Note: the PDK is modified. The flow below ran on IHP SG13G2 with a modified .lib file, in which the cells' delays, pin capacitances and power were randomly rescaled. The results are therefore not those of the original IHP SG13G2. The other PDK files (.lef, .gds, wire RC) are unchanged.

File: src/rtl/regfile_wb_arbiter.sv
// Round-robin write-back arbiter for the register file, plus an in-flight destination scoreboard for RAW stalls.
// Optional macro WB_FWD_EN adds write-port forwarding outputs and removes the write-cycle stall bubble.
`timescale 1ns/1ps
module regfile_wb_arbiter #(
   parameter int NREQ   = 3,
   parameter int DATA_W = 32,
   parameter int ADDR_W = 5
) (
   input  logic                   clock,
   input  logic                   reset_n,
   input  logic [NREQ-1:0]        req_valid,
   input  logic [NREQ*ADDR_W-1:0] req_rd,
   input  logic [NREQ*DATA_W-1:0] req_data,
   output logic [NREQ-1:0]        req_ready,
   input  logic                   issue_valid,
   input  logic [ADDR_W-1:0]      issue_rd,
   input  logic [ADDR_W-1:0]      rs1,
   input  logic [ADDR_W-1:0]      rs2,
`ifdef WB_FWD_EN
   output logic                   fwd1_valid,
   output logic                   fwd2_valid,
   output logic [DATA_W-1:0]      fwd1_data,
   output logic [DATA_W-1:0]      fwd2_data,
`endif
   output logic                   stall,
   output logic                   RegWrite,
   output logic [ADDR_W-1:0]      rd,
   output logic [DATA_W-1:0]      write_data
);

   localparam int PTR_W = (NREQ > 1) ? $clog2(NREQ) : 1;
   localparam int NREGS = 1 << ADDR_W;

   logic [PTR_W-1:0]  r_rr_ptr;
   logic              r_regwrite;
   logic [ADDR_W-1:0] r_rd;
   logic [DATA_W-1:0] r_wdata;
   logic [NREGS-1:0]  r_busy;

   logic [PTR_W-1:0]  w_idx_k;
   logic [PTR_W-1:0]  w_gnt_idx;
   logic [PTR_W-1:0]  w_ptr_nxt;
   logic              w_found;
   logic              w_hs;
   logic [NREQ-1:0]   w_grant;
   logic [ADDR_W-1:0] w_gnt_rd;
   logic [DATA_W-1:0] w_gnt_data;
   logic [NREGS-1:0]  w_busy_nxt;
   logic              w_hz1;
   logic              w_hz2;

   function automatic logic [PTR_W-1:0] wrap_add(input logic [PTR_W-1:0] p, input int k);
      int s;
      s = int'(p) + k;
      if (s >= NREQ) s = s - NREQ;
      return s[PTR_W-1:0];
   endfunction

   // Scan starting at the round-robin pointer; first valid requester wins.
   always_comb begin
      w_found   = 1'b0;
      w_gnt_idx = '0;
      w_idx_k   = '0;
      for (int k = 0; k < NREQ; k++) begin
         w_idx_k = wrap_add(r_rr_ptr, k);
         if (!w_found && req_valid[w_idx_k]) begin
            w_found   = 1'b1;
            w_gnt_idx = w_idx_k;
         end
      end
      w_hs    = w_found & reset_n;
      w_grant = '0;
      if (w_hs) w_grant[w_gnt_idx] = 1'b1;
   end

   assign req_ready  = w_grant;
   assign w_ptr_nxt  = wrap_add(w_gnt_idx, 1);
   assign w_gnt_rd   = req_rd[w_gnt_idx*ADDR_W +: ADDR_W];
   assign w_gnt_data = req_data[w_gnt_idx*DATA_W +: DATA_W];

   // Writes to x0 are accepted from the requester but never reach the register file.
   always_ff @(posedge clock or negedge reset_n) begin
      if (!reset_n) begin
         r_regwrite <= 1'b0;
         r_rd       <= '0;
         r_wdata    <= '0;
         r_rr_ptr   <= '0;
      end else begin
         r_regwrite <= w_hs && (w_gnt_rd != '0);
         if (w_hs) begin
            r_rd     <= w_gnt_rd;
            r_wdata  <= w_gnt_data;
            r_rr_ptr <= w_ptr_nxt;
         end
      end
   end

   assign RegWrite   = r_regwrite;
   assign rd         = r_rd;
   assign write_data = r_wdata;

   // Set is applied after clear so a newly issued producer of the same register stays pending.
   always_comb begin
      w_busy_nxt = r_busy;
      if (r_regwrite) w_busy_nxt[r_rd] = 1'b0;
      if (issue_valid && !stall && (issue_rd != '0)) w_busy_nxt[issue_rd] = 1'b1;
      w_busy_nxt[0] = 1'b0;
   end

   always_ff @(posedge clock or negedge reset_n) begin
      if (!reset_n) r_busy <= '0;
      else          r_busy <= w_busy_nxt;
   end

`ifdef WB_FWD_EN
   assign fwd1_valid = r_regwrite && (r_rd == rs1) && (rs1 != '0);
   assign fwd2_valid = r_regwrite && (r_rd == rs2) && (rs2 != '0);
   assign fwd1_data  = r_wdata;
   assign fwd2_data  = r_wdata;
   assign w_hz1      = (rs1 != '0) && r_busy[rs1] && !fwd1_valid;
   assign w_hz2      = (rs2 != '0) && r_busy[rs2] && !fwd2_valid;
`else
   assign w_hz1      = (rs1 != '0) && r_busy[rs1];
   assign w_hz2      = (rs2 != '0) && r_busy[rs2];
`endif

   assign stall = w_hz1 | w_hz2;

endmodule

File: config.mk
export PLATFORM = ihp-sg13g2
export DESIGN_NAME = regfile_wb_arbiter
export DESIGN_NICKNAME = d
export VERILOG_FILES = /design/src/rtl/regfile_wb_arbiter.sv
export SDC_FILE = /design/constraint.sdc
export NUM_CORES = 1
export LEC_CHECK = 0
export BUFFER_PORTS_ARGS = -buffer_cell sg13g2_buf_2
export CAP_MARGIN = 20
export CELL_PAD_IN_SITES_DETAIL_PLACEMENT = 0
export CELL_PAD_IN_SITES_GLOBAL_PLACEMENT = 1
export CORE_ASPECT_RATIO = 1.25
export CORE_MARGIN = 18
export CORE_UTILIZATION = 35
export DETAILED_ROUTE_END_ITERATION = 8
export HOLD_SLACK_MARGIN = 0.08
export LIB_FILES = /design/modified/sg13g2_stdcell_typ_1p20V_25C.lib
export PLACE_DENSITY = 0.84
export SYNTH_ARGS = -nofsm -noshare
export SYNTH_HDL_FRONTEND = slang
export SYNTH_SLANG_ARGS = --single-unit
File: constraint.sdc
create_clock -name clock -period 1.9 [get_ports clock]
set_input_delay 0.095 -clock clock [delete_from_list [all_inputs] [get_ports clock]]
set_output_delay 0.095 -clock clock [all_outputs]
set_load 0.005 [all_outputs]
File: ihp-sg13g2_excerpts/config.mk
# Excerpt of ihp-sg13g2/config.mk
# The design's config.mk overrides what is set with ?=.
export DONT_USE_CELLS += \
sg13g2_lgcp_1 \
sg13g2_sighold \
sg13g2_slgcp_1 \
sg13g2_dfrbp_2
export IO_PLACER_V ?= Metal2
export IO_PLACER_H ?= Metal3
export MIN_ROUTING_LAYER    ?= Metal2
export MAX_ROUTING_LAYER    ?= Metal5
File: ihp-sg13g2_excerpts/tech.lef
# Excerpt of ihp-sg13g2/lef/sg13g2_tech.lef
LAYER Metal2
  TYPE ROUTING ;
  DIRECTION VERTICAL ;
  PITCH 0.48 ;
  WIDTH 0.20 ;
END Metal2
LAYER Metal3
  TYPE ROUTING ;
  DIRECTION HORIZONTAL ;
  PITCH 0.42 ;
  WIDTH 0.20 ;
END Metal3
LAYER Metal4
  TYPE ROUTING ;
  DIRECTION VERTICAL ;
  PITCH 0.48 ;
  WIDTH 0.20 ;
END Metal4
LAYER Metal5
  TYPE ROUTING ;
  DIRECTION HORIZONTAL ;
  PITCH 0.42 ;
  WIDTH 0.20 ;
END Metal5
# Excerpt of ihp-sg13g2/lef/sg13g2_stdcell.lef
SITE CoreSite
  CLASS CORE ;
  SIZE 0.48 BY 3.78 ;
END CoreSite
File: ihp-sg13g2_excerpts/setRC.tcl
# Excerpt of ihp-sg13g2/setRC.tcl
# Resistance in kohm and capacitance in pF, per um of wire. Final timing uses extracted values instead.
set_layer_rc -layer Metal2 -resistance 2.53519E-03 -capacitance 1.69121E-04
set_layer_rc -layer Metal3 -resistance 1.54329E-03 -capacitance 1.82832E-04
set_layer_rc -layer Metal4 -resistance 6.31424E-04 -capacitance 1.66454E-04
set_layer_rc -layer Metal5 -resistance 6.84051E-04 -capacitance 8.57431E-05
set_wire_rc -signal -resistance 2.07259E-03 -capacitance 1.73072E-04
set_wire_rc -clock -resistance 2.48603E-03 -capacitance 1.44812E-04
File: ihp-sg13g2_excerpts/modified/cells.lib
/* Modified .lib (not the original IHP SG13G2 values) */
/* An excerpt, not the whole library; the values are the modified ones that the flow read. It holds,
   for a selection of cell families, the type with the most instances after synthesis of the first
   run. Some cells of the worst setup path after layout of the first run are included. Delay tables
   are given for some arcs of that path, cut to the rows and columns near its slews and loads. The
   other tables are samples, cut to their first index points. Everything else is left out. */
/* /design/modified/sg13g2_stdcell_typ_1p20V_25C.lib (modified) */
library (sg13g2_stdcell_typ_1p20V_25C) {
  delay_model : table_lookup;
  capacitive_load_unit (1,pf);
  leakage_power_unit : "1pW";
  time_unit : "1ns";
  voltage_unit : "1V";
  nom_voltage : 1.2;
  power_lut_template (POWER_7x7ds1) {
    variable_1 : input_transition_time;
    variable_2 : total_output_net_capacitance;
  }
  lu_table_template (TIMING_DELAY_7x7ds1) {
    variable_1 : input_net_transition;
    variable_2 : total_output_net_capacitance;
  }
  power_lut_template (passive_POWER_7x1ds1) {
    variable_1 : input_transition_time;
  }
  cell (sg13g2_a21o_1) {
    area : 12.7008;
    cell_leakage_power : 139.3;
    pin (X) {
      direction : "output";
      function : "((A1*A2)+B1)";
      max_capacitance : 0.3;
    }
    pin (A1) {
      direction : "input";
      capacitance : 0.00271758;
    }
    pin (A2) {
      direction : "input";
      capacitance : 0.00280734;
    }
    pin (B1) {
      direction : "input";
      capacitance : 0.00263163;
    }
  }
  cell (sg13g2_a21oi_1) {
    area : 9.072;
    pin (Y) {
      direction : "output";
      function : "!((A1*A2)+B1)";
      max_capacitance : 0.3;
      timing () {
        related_pin : "A2";
        timing_sense : negative_unate;
        timing_type : combinational;
        cell_fall (TIMING_DELAY_7x7ds1) {
          index_1 ("0.0186, 0.0966");
          index_2 ("0.001, 0.0234, 0.039");
          values ( \
            "0.0472245, 0.149302, 0.218433", \
            "0.0783272, 0.18963, 0.259334" \
          );
        }
      }
    }
    pin (A1) {
      direction : "input";
      capacitance : 0.00301392;
    }
    pin (A2) {
      direction : "input";
      capacitance : 0.00304949;
    }
    pin (B1) {
      direction : "input";
      capacitance : 0.00287829;
    }
  }
  cell (sg13g2_and2_1) {
    area : 9.072;
    cell_leakage_power : 75.6855;
    pin (X) {
      direction : "output";
      function : "(A*B)";
      max_capacitance : 0.3;
      timing () {
        related_pin : "A";
        timing_sense : positive_unate;
        timing_type : combinational;
        cell_rise (TIMING_DELAY_7x7ds1) {
          index_1 ("0.0186, 0.0966");
          index_2 ("0.001, 0.0234");
          values ( \
            "0.0742532, 0.151292", \
            "0.110306, 0.188434" \
          );
        }
      }
    }
    pin (A) {
      direction : "input";
      capacitance : 0.00231373;
    }
    pin (B) {
      direction : "input";
      capacitance : 0.00230787;
    }
  }
  cell (sg13g2_buf_1) {
    area : 7.2576;
    cell_leakage_power : 50.7458;
    pin (X) {
      direction : "output";
      function : "A";
      max_capacitance : 0.3;
      timing () {
        related_pin : "A";
        timing_sense : positive_unate;
        timing_type : combinational;
        cell_rise (TIMING_DELAY_7x7ds1) {
          index_1 ("0.0966, 0.174, 0.3294");
          index_2 ("0.0234, 0.039");
          values ( \
            "0.128336, 0.165872", \
            "0.14687, 0.184335", \
            "0.174325, 0.21172" \
          );
        }
      }
    }
    pin (A) {
      direction : "input";
      capacitance : 0.00165227;
    }
  }
  cell (sg13g2_dfrbpq_1) {
    area : 48.9888;
    cell_leakage_power : 326.73;
    pin (Q) {
      direction : "output";
      function : "IQ";
      max_capacitance : 0.3;
      timing () {
        related_pin : "CLK";
        timing_sense : non_unate;
        timing_type : rising_edge;
        cell_rise (TIMING_DELAY_7x7ds1) {
          index_1 ("0.0186, 0.0966");
          index_2 ("0.001, 0.0234, 0.039");
          values ( \
            "0.132865, 0.188323, 0.225141", \
            "0.164801, 0.220747, 0.257664" \
          );
        }
      }
    }
    pin (CLK) {
      direction : "input";
      capacitance : 0.00268659;
      internal_power () {
        rise_power (passive_POWER_7x1ds1) {
          index_1 ("0.0186, 0.0966, 0.174");
          values ( \
            "0.00684902, 0.00660951, 0.00662588" \
          );
        }
      }
    }
    pin (D) {
      direction : "input";
      capacitance : 0.00137703;
    }
    pin (RESET_B) {
      direction : "input";
      capacitance : 0.00493406;
    }
    ff (IQ,IQN) {
      clear : "RESET_B'";
      clocked_on : "CLK";
      next_state : "D";
    }
  }
  cell (sg13g2_inv_1) {
    area : 5.4432;
    cell_leakage_power : 28.3514;
    pin (Y) {
      direction : "output";
      function : "!(A)";
      max_capacitance : 0.3;
      timing () {
        related_pin : "A";
        timing_sense : negative_unate;
        timing_type : combinational;
        cell_rise (TIMING_DELAY_7x7ds1) {
          index_1 ("0.0186, 0.0966");
          index_2 ("0.001, 0.0234");
          values ( \
            "0.0203591, 0.0840479", \
            "0.0394351, 0.126105" \
          );
        }
      }
    }
    pin (A) {
      direction : "input";
      capacitance : 0.00220794;
    }
  }
  cell (sg13g2_mux4_1) {
    area : 38.1024;
    cell_leakage_power : 399.879;
    pin (X) {
      direction : "output";
      function : "(A0*(!S0*!S1))+(A1*(S0*!S1))+(A2*(!S0*S1))+(A3*(S0*S1))";
      max_capacitance : 0.3;
      timing () {
        related_pin : "A0";
        timing_sense : positive_unate;
        timing_type : combinational;
        cell_rise (TIMING_DELAY_7x7ds1) {
          index_1 ("0.0186, 0.0966");
          index_2 ("0.001, 0.0234, 0.039");
          values ( \
            "0.153992, 0.243236, 0.293599", \
            "0.1909, 0.280295, 0.330677" \
          );
        }
      }
    }
    pin (A0) {
      direction : "input";
      capacitance : 0.00258763;
    }
    pin (A1) {
      direction : "input";
      capacitance : 0.00256656;
    }
    pin (A2) {
      direction : "input";
      capacitance : 0.00258638;
    }
    pin (A3) {
      direction : "input";
      capacitance : 0.00264381;
    }
    pin (S0) {
      direction : "input";
      capacitance : 0.00767137;
    }
    pin (S1) {
      direction : "input";
      capacitance : 0.00466679;
    }
  }
  cell (sg13g2_nand2_1) {
    area : 7.2576;
    cell_leakage_power : 56.0595;
    pin (Y) {
      direction : "output";
      function : "!(A*B)";
      max_capacitance : 0.3;
    }
    pin (A) {
      direction : "input";
      capacitance : 0.00297251;
    }
    pin (B) {
      direction : "input";
      capacitance : 0.00306746;
    }
  }
  cell (sg13g2_nand2b_1) {
    area : 9.072;
    pin (Y) {
      direction : "output";
      function : "!(!A_N*B)";
      max_capacitance : 0.3;
      timing () {
        related_pin : "A_N";
        timing_sense : positive_unate;
        timing_type : combinational;
        cell_rise (TIMING_DELAY_7x7ds1) {
          index_1 ("0.0186, 0.0966, 0.174");
          index_2 ("0.001, 0.0234");
          values ( \
            "0.0562571, 0.126968", \
            "0.0922764, 0.163604", \
            "0.114993, 0.186973" \
          );
        }
      }
    }
    pin (A_N) {
      direction : "input";
      capacitance : 0.00230945;
    }
    pin (B) {
      direction : "input";
      capacitance : 0.00311613;
    }
  }
  cell (sg13g2_nor2_1) {
    area : 7.2576;
    cell_leakage_power : 36.4863;
    pin (Y) {
      direction : "output";
      function : "!(A+B)";
      max_capacitance : 0.3;
      internal_power () {
        related_pin : "B";
        rise_power (POWER_7x7ds1) {
          index_1 ("0.0186, 0.0966");
          index_2 ("0.001, 0.0234");
          values ( \
            "0.00133116, 0.00158014", \
            "0.00128145, 0.00142919" \
          );
        }
      }
    }
    pin (A) {
      direction : "input";
      capacitance : 0.00325353;
    }
    pin (B) {
      direction : "input";
      capacitance : 0.00312339;
    }
  }
  cell (sg13g2_nor4_1) {
    area : 10.8864;
    pin (Y) {
      direction : "output";
      function : "!(A+B+C+D)";
      max_capacitance : 0.3;
      timing () {
        related_pin : "C";
        timing_sense : negative_unate;
        timing_type : combinational;
        cell_rise (TIMING_DELAY_7x7ds1) {
          index_1 ("0.0186, 0.0966");
          index_2 ("0.001, 0.0234");
          values ( \
            "0.139613, 0.521304", \
            "0.173839, 0.558253" \
          );
        }
      }
    }
    pin (A) {
      direction : "input";
      capacitance : 0.00319582;
    }
    pin (B) {
      direction : "input";
      capacitance : 0.00321321;
    }
    pin (C) {
      direction : "input";
      capacitance : 0.00318039;
    }
    pin (D) {
      direction : "input";
      capacitance : 0.00303087;
    }
  }
  cell (sg13g2_o21ai_1) {
    area : 9.072;
    cell_leakage_power : 94.98;
    pin (Y) {
      direction : "output";
      function : "!((A1+A2)*B1)";
      max_capacitance : 0.3;
      timing () {
        related_pin : "A2";
        timing_sense : negative_unate;
        timing_type : combinational;
        cell_rise (TIMING_DELAY_7x7ds1) {
          index_1 ("0.0186, 0.0966");
          index_2 ("0.001, 0.0234, 0.039");
          values ( \
            "0.0526354, 0.194728, 0.291362", \
            "0.0791077, 0.226793, 0.323744" \
          );
        }
      }
      internal_power () {
        related_pin : "B1";
        rise_power (POWER_7x7ds1) {
          index_1 ("0.0186, 0.0966");
          index_2 ("0.001, 0.0234, 0.039");
          values ( \
            "0.00165709, 0.00215961, 0.00215215", \
            "0.00150703, 0.00192866, 0.00196679" \
          );
        }
      }
    }
    pin (A1) {
      direction : "input";
      capacitance : 0.00266352;
    }
    pin (A2) {
      direction : "input";
      capacitance : 0.00263907;
    }
    pin (B1) {
      direction : "input";
      capacitance : 0.00253561;
    }
  }
  cell (sg13g2_or2_1) {
    area : 9.072;
    cell_leakage_power : 106.852;
    pin (X) {
      direction : "output";
      function : "(A+B)";
      max_capacitance : 0.3;
      timing () {
        related_pin : "A";
        timing_sense : positive_unate;
        timing_type : combinational;
        cell_rise (TIMING_DELAY_7x7ds1) {
          index_1 ("0.0186, 0.0966");
          index_2 ("0.001, 0.0234, 0.039");
          values ( \
            "0.0546757, 0.118671, 0.160801", \
            "0.0907245, 0.155227, 0.197409" \
          );
        }
      }
    }
    pin (A) {
      direction : "input";
      capacitance : 0.00199969;
    }
    pin (B) {
      direction : "input";
      capacitance : 0.00186067;
    }
  }
}
Results with the modified .lib:
Use of the excerpt's cells after synthesis of the first run:

Instances and area
* nor2_1: count 106, area of all instances 769.3 µm²
* dfrbpq_1: count 71, area of all instances 3478.2 µm²
* o21ai_1: count 68, area of all instances 616.9 µm²
* a21o_1: count 35, area of all instances 444.5 µm²
* nor4_1: count 32, area of all instances 348.4 µm²
* buf_1: count 21, area of all instances 152.4 µm²
* nand2_1: count 19, area of all instances 137.9 µm²
* mux4_1: count 13, area of all instances 495.3 µm²
* nand2b_1: count 11, area of all instances 99.8 µm²
* inv_1: count 9, area of all instances 49.0 µm²
* a21oi_1: count 6, area of all instances 54.4 µm²
* and2_1: count 4, area of all instances 36.3 µm²
* or2_1: count 4, area of all instances 36.3 µm²
* other types (16): count 86, area of all instances 1197.3 µm²
* all cells: count 485, area of all instances 7916.0 µm²

Slew, load and delay along the final worst setup path of the first run:

Loads are pin plus wire capacitance. Wire resistance can move a delay away from a plain table lookup.

* path kind: register to register
* launch clock arrival: 0.2121 ns

Arc by arc
* dfrbpq_1: pins CLK to Q, edge in and out rise to rise, wire delay to the input 0.0000 ns, input transition 0.0206 ns, fanout 7, load 0.0289 pF, arc delay 0.2017 ns
* nand2b_1: pins A_N to Y, edge in and out rise to rise, wire delay to the input 0.0006 ns, input transition 0.1045 ns, fanout 4, load 0.0156 pF, arc delay 0.1409 ns
* a21oi_1: pins A2 to Y, edge in and out rise to fall, wire delay to the input 0.0001 ns, input transition 0.0880 ns, fanout 1, load 0.0031 pF, arc delay 0.0852 ns
* o21ai_1: pins A2 to Y, edge in and out fall to rise, wire delay to the input 0.0000 ns, input transition 0.0489 ns, fanout 7, load 0.0316 pF, arc delay 0.2573 ns
* buf_1: pins A to X, edge in and out rise to rise, wire delay to the input 0.0010 ns, input transition 0.3000 ns, fanout 7, load 0.0309 pF, arc delay 0.1869 ns
* buf_1: pins A to X, edge in and out rise to rise, wire delay to the input 0.0006 ns, input transition 0.1145 ns, fanout 8, load 0.0388 pF, arc delay 0.1695 ns
* nor2_1: pins B to Y, edge in and out rise to fall, wire delay to the input 0.0002 ns, input transition 0.1408 ns, fanout 1, load 0.0045 pF, arc delay 0.0909 ns
* nor4_1: pins C to Y, edge in and out fall to rise, wire delay to the input 0.0000 ns, input transition 0.0608 ns, fanout 1, load 0.0049 pF, arc delay 0.2250 ns
* a21o_1: pins B1 to X, edge in and out rise to rise, wire delay to the input 0.0001 ns, input transition 0.2044 ns, fanout 1, load 0.0026 pF, arc delay 0.1286 ns

* arrival time: 1.7006 ns
* data required time: 2.0119 ns
* slack: 0.3113 ns

Results with the modified .lib:
==> run metrics, run 1 <==
post-DP HPWL about 17000 µm; outcome complete, but fails checks; Clock Pin Slew Worst Setup and Hold Paths 20 ps; Relative slew margins 83.09%; initial DRC count 210; P_leak around 400 nW; PD cells 448.9 mW/mm²; period utilization 83.62%; final slew viol count 0; # DRC 0; routed len/inst 29.49 µm; Reg2Reg Capture Point write_data[4]; failing checks max-fanout violations; antenna fix cells 0; Warnings, synthesis 1; final wirelength about 20000 µm; synthesized instance count 485; post-synthesis register bit count 71; r2r startpoint r_rr_ptr[1]; number of port buffers 173; Total Routing Usage GR 7.777%; post-cts hold buffer count 1; max-fanout violation count 1; Num CTS Buffers 17; Hold Path Class primary input to register; ratio of cells with drive above 1 in the final layout 29.49%; clock sink total between 70 and 80; n_taps 0; Setup WS post-layout 311.3 ps; # resized after CTS 0; Max stage delay on crit path 260 ps; full die area 0.03481 mm²; routability congestion estimate 0.6405; critical-path cell list nand2b_1, a21oi_1, o21ai_1, buf_1, buf_1, nor2_1, nor4_1, a21o_1; hold_sp issue_rd[2]; Layout area overhead 27.96%; first-pass GRT wire length 30380 µm; Synth top area share between 40% and 50%; Setup violations, final 0; Worst setup EP type register; RSZ-0062 raised after global routing false; FMAX between 600 and 700 MHz; # IOs 174; worst-skew pair later-pin latency 210 ps; CP max-delay cell o21ai_1; VDD IR max between 4 and 5 mV; H-tree levels 4; Worst Setup Start Kind register; hold endpoint r_busy[14]; Crit path max-delay family compound AO/OA/AOI/OAI gates; Fin. Hold Viols 0; crit-path max FO 8; R2R setup slack roughly 310 ps; critical path required time ~2000 ps; Mapped Area 0.007916 mm²; initial antenna violation count 0; Worst Tran Pin Value approximately 420 ps; critical path class register to register; CTS tree done; Worst R2R Path Depth 8; Worst Skew 2.284 ps; critical path's most frequent cell buf_1; clock root buffer master buf_8; Syn Nets between 600 and 700; First-pass DRT Iterations 4; Netlist cell types 29; Worst Hold Path Cells 3; largest net degree at the start of global routing 17; Avg Cell Area, Syn 16.32 µm²; post-CTS setup buffer count 0; Max clock buf depth 2; sequential area share after synthesis 43.94%; DR vias/cell 6.098; dpl ws 319.0 ps; row count 44; vias in the first global route 4461; setup TNS 0 ps; arrival time at the worst endpoint 1700 ps; Starting Density 35.54%; vias 4177; Tmin final around 1600 ps; MaxCap Viol Count 0; Core Area 0.02227 mm²; Bufs and invs on worst path 2; post-route ant nets 0; Die Span X 170.5 µm; # nets final a little over 800; total grt overflow 0; Die H 204.1 µm; Power Total 4.547 mW; top cells by area, synth dfrbpq_1, nor2_1, o21ai_1; WHS 145.0 ps; Yosys top cell by area dfrbpq_1
registers in the layout, summed over array words and instances (netlist names):
name,flops
r_rr_ptr,2
rd,5
r_busy,31
RegWrite,1
write_data,32
routing by layer:
layer | wire length [µm] | GRT usage (%) | share of wire, % | vias to the layer above
Metal5 | 12 | 0 | 0.059 | -
Metal4 | 396 | 0.1541 | 2.0 | 2
Metal3 | 9540 | 13.10 | 47 | 86
Metal2 | 10260 | 18.35 | 51 | 1921
Metal1 | - | - | - | 2168
cells in the mapped netlist:
cell type / number
a21o_1: 35
inv_1: 9
or3_1: 2
nand3_1: 7
buf_4: 5
mux2_1: 12
a21oi_1: 6
buf_1: 21
a221oi_1: 4
buf_8: 10
nand4_1: 2
dfrbpq_1: 71
nor4_1: 32
nand3b_1: 7
nor2_1: 106
nand2_1: 19
a22oi_1: 6
or4_1: 2
and4_1: 2
nor2b_1: 15
or2_2: 1
o21ai_1: 68
buf_16: 1
nor3_2: 1
or2_1: 4
buf_2: 9
mux4_1: 13
and2_1: 4
nand2b_1: 11
report_power, final:
part	internal, mW	switching [mW]
sequential	1.62	0.239
combinational	0.445	0.463
clock	1.32	0.463
total	3.38	1.17
area by class of cell:
| class | count | area (µm²) |
|---|---|---|
| multi-input cells | 359 | 3801 |
| flip-flops and latches | 71 | 3478 |
| clock buffers | 26 | 880.0 |
| repair buffers | 220 | 1921 |
| inverters | 9 | 48.99 |
| fillers | 1344 | 12140 |
worst max path at each step:
stage                start  slack (ps)  cells past startpoint             end
3_3_place_gp   r_rr_ptr[1]         400                      8  write_data[17]
5_1_grt        r_rr_ptr[1]         110                      8   write_data[4]
3_5_place_dp   r_rr_ptr[1]         320                      8   write_data[4]
4_1_cts        r_rr_ptr[1]         320                      8   write_data[4]
2_1_floorplan       rs1[3]         710                      8      r_busy[25]
6_report       r_rr_ptr[1]         310                      8   write_data[4]
worst register-to-register path: cells and delay by family, from the launching register on:
family | cells | stage delay, ps
AOI/OAI and AO/OA | 3 | 480
buffers and inverters | 2 | 360
DFF | 1 | 200
and+or+nand+nor | 3 | 460
per-stage QoR:
| stage | area [µm²] | cells | utilization [%] |
|---|---|---|---|
| 2_1_floorplan | 7916 | 485 | - |
| 3_3_place_gp | 9233 | 658 | 41.45 |
| 3_5_place_dp | 9233 | 658 | 41.45 |
| 4_1_cts | 10130 | 685 | 45.48 |
| 5_1_grt | 10130 | 685 | 45.48 |
| 6_report | 10130 | 685 | 45.48 |
placed cells by master (no fill, tap or decap), drive strengths merged, types with 2 or more instances in the layout:
| cell | instances |
|---|---|
| inv | 9 |
| a21o | 35 |
| buf | 245 |
| or2 | 5 |
| or4 | 2 |
| nor2 | 106 |
| mux4 | 13 |
| a21oi | 6 |
| nand2b | 11 |
| nor4 | 32 |
| dfrbpq | 71 |
| nand2 | 19 |
| a221oi | 4 |
| nand3 | 7 |
| mux2 | 12 |
| nand4 | 2 |
| o21ai | 68 |
| and4 | 2 |
| nand3b | 7 |
| a22oi | 6 |
| or3 | 2 |
| and2 | 4 |
| nor2b | 15 |
kinds of logic (layout without fill, tap and decap cells):
kind of cell / Yosys count / after routing / synth area share (%)
multiplexers: 25 / 25 / 9.008
AO/OA/AOI/OAI: 119 / 119 / 15.65
buffers and inverters: 55 / 255 / 8.045
AND/OR/NAND/NOR: 215 / 215 / 23.36
flip-flops: 71 / 71 / 43.94
No activity file was read; power rests on OpenSTA's default activity.
==> inputs of run 2 (changes only) <==
clock period = 1.5 ns   (was 1.9 ns; I/O delays follow)
Results with the modified .lib:
==> run metrics, run 2 (synthesis results as in run 1) <==
clock sink total 71 (unchanged); Worst Setup Start Kind register (unchanged); Inst Count DP 668 (was 658); routability congestion estimate 0.6290 (was 0.6405); R2R setup slack 70 ps (was 310 ps); initial DRC count 152 (was 210); critical path class register to register (unchanged); final wirelength 20430 µm (was 20200 µm); failing checks max-fanout violations (unchanged); clock root buffer master buf_8 (unchanged); most common cell after layout, fill and taps aside buf_2 (unchanged); DR vias/cell 6.075 (was 6.098); Worst Skew 4.893 ps (was 2.284 ps); Clk pwr share 39.0% (was 39.2%); max reg flops 32 (unchanged); full die area 0.03481 mm² (unchanged); ratio of cells with drive above 1 in the final layout 32.47% (was 29.49%); MaxCap Viol Count 0 (unchanged); CTS tree done (unchanged); Worst R2R Path Depth 8 (unchanged); Tmin final 1428 ps (was 1589 ps); # nets final 821 (was 810); r2r startpoint r_rr_ptr[1] (unchanged); first-pass GRT wire length 30720 µm (was 30380 µm); Worst setup EP type register (unchanged); most frequent cells in the layout buf_2, nor2_1, dfrbpq_1 (unchanged); period utilization 95.19% (was 83.62%); number of port buffers 173 (unchanged); Metal2 wire length 10600 µm (was 10260 µm); Power Total 5.811 mW (was 4.547 mW); arrival time at the worst endpoint 1540 ps (was 1700 ps); power share of the combinational group 20.5% (was 20.0%); outcome complete, but fails checks (unchanged); FMAX 700.3 MHz (was 629.4 MHz); switching portion of total power 25.92% (was 25.63%); Die H 204.1 µm (unchanged); # DRC 0 (unchanged); largest net degree at the start of global routing 17 (unchanged); Internal Power 4.305 mW (was 3.382 mW); final slew viol count 0 (unchanged); hold_sp issue_rd[2] (unchanged); PD cells 561.6 mW/mm² (was 448.9 mW/mm²); Worst Tran Pin Value 405.3 ps (was 424.1 ps); hold endpoint r_busy[7] (was r_busy[14]); Worst Hold Path Cells 3 (unchanged); crit-path max FO 8 (unchanged); Layout area overhead 30.71% (was 27.96%); Finished Core Util 46.46% (was 45.48%); sequential power share 40.5% (was 40.9%); final instance area 0.01035 mm² (was 0.01013 mm²); Reg2Reg Capture Point write_data[7] (was write_data[4]); routed wl Metal4 387 µm (was 396 µm); Starting Density 35.54% (unchanged); First-pass DRT Iterations 4 (unchanged); initial antenna violation count 0 (unchanged); Num CTS Buffers 17 (unchanged); Fin. Hold Viols 0 (unchanged); Non-Filler Instances 696 (was 685); Net Switching 1.506 mW (was 1.165 mW); worst-skew pair later-pin latency 220 ps (was 210 ps); Max clock buf depth 2 (unchanged); post-DP HPWL 16870 µm (was 16640 µm); row count 44 (unchanged); setup TNS 0 ps (unchanged); total grt overflow 0 (unchanged); vias 4228 (was 4177); Setup violations, final 0 (unchanged); VDD IR max 13.52 mV (was 4.914 mV); Clock Pin Slew Worst Setup and Hold Paths 20 ps (about the same); P_leak 389.5 nW (was 397.9 nW); Routed Metal3 length 9436 µm (was 9540 µm); Area after DPL 0.009324 mm² (was 0.009233 mm²); max-fanout violation count 1 (unchanged); # IOs 174 (unchanged); H-tree levels 4 (unchanged); vias in the first global route 4416 (was 4461); n_taps 0 (unchanged); critical path required time 1610 ps (was 2010 ps); Hold Path Class primary input to register (unchanged); Die Span X 170.5 µm (unchanged); Total Routing Usage GR 7.865% (was 7.777%); Core Area 0.02227 mm² (unchanged); routed len/inst 29.35 µm (was 29.49 µm); RSZ-0062 raised after global routing false (unchanged); post-route ant nets 0 (unchanged); Relative slew margins 83.84% (was 83.09%); antenna fix cells 0 (unchanged)
-- run 2: final cells by class --
| type | instances | area (µm²) |
|---|---|---|
| fillers | 1356 | 11930 |
| multi-input cells | 359 | 3915 |
| flip-flops and latches | 71 | 3478 |
| repair buffers | 231 | 2025 |
| clock buffers | 26 | 880.0 |
| inverters | 9 | 48.99 |
-- run 2: through the flow --
stage,hold WS [ps],setup WS [ps]
after detailed placement,246.3,28.50
after global routing,112.0,4.299
after global placement,245.0,89.50
after floorplan,157.5,331.3
after CTS,110.7,33.06
final,127.8,72.13
-- run 2: worst max-delay path by stage --
stage / startpoint / end / slack, ps
after global placement: r_rr_ptr[1] / write_data[24] / 90
final: r_rr_ptr[1] / write_data[7] / 70
after CTS: r_rr_ptr[1] / write_data[18] / 30
after global routing: r_rr_ptr[1] / write_data[7] / 4
after floorplan: rs1[3] / r_busy[25] / 330
after detailed placement: r_rr_ptr[1] / write_data[18] / 30
-- run 2: critical path, stage by stage, from the launching register on --
cell and delay (ps):
dfrbpq_1 200, nand2b_2 140, a21oi_1 70, o21ai_1 140, buf_2 130, buf_1 150
nor2_1 90, nor4_1 260, a21o_1 140
-- run 2: layer usage --
layer,part of all wire (%),GRT usage [%]
Metal5,0.029,0
Metal4,1.9,0.05137
Metal3,46,13.02
Metal2,52,18.96
-- run 2: power groups by stage --
| stage | Combinational, mW | Sequential, mW | Clock, mW |
|---|---|---|---|
| final | 1.19 | 2.35 | 2.26 |
| after global routing | 1.33 | 2.41 | 2.37 |
| after CTS | 1.17 | 2.35 | 2.29 |
| after detailed placement | 1.16 | 2.36 | 0 |
| after global placement | 1.12 | 2.35 | 0 |
| after floorplan | 0.744 | 2.22 | 0 |
-- run 2: what timing repair did --
action / CTS / global route
endpoints found under the setup margin: 0 / 21
hold endpoints to repair: 3 / 0
resized for setup: 0 / 13
hold buffers: 1 / 0
setup buffers: 0 / 1
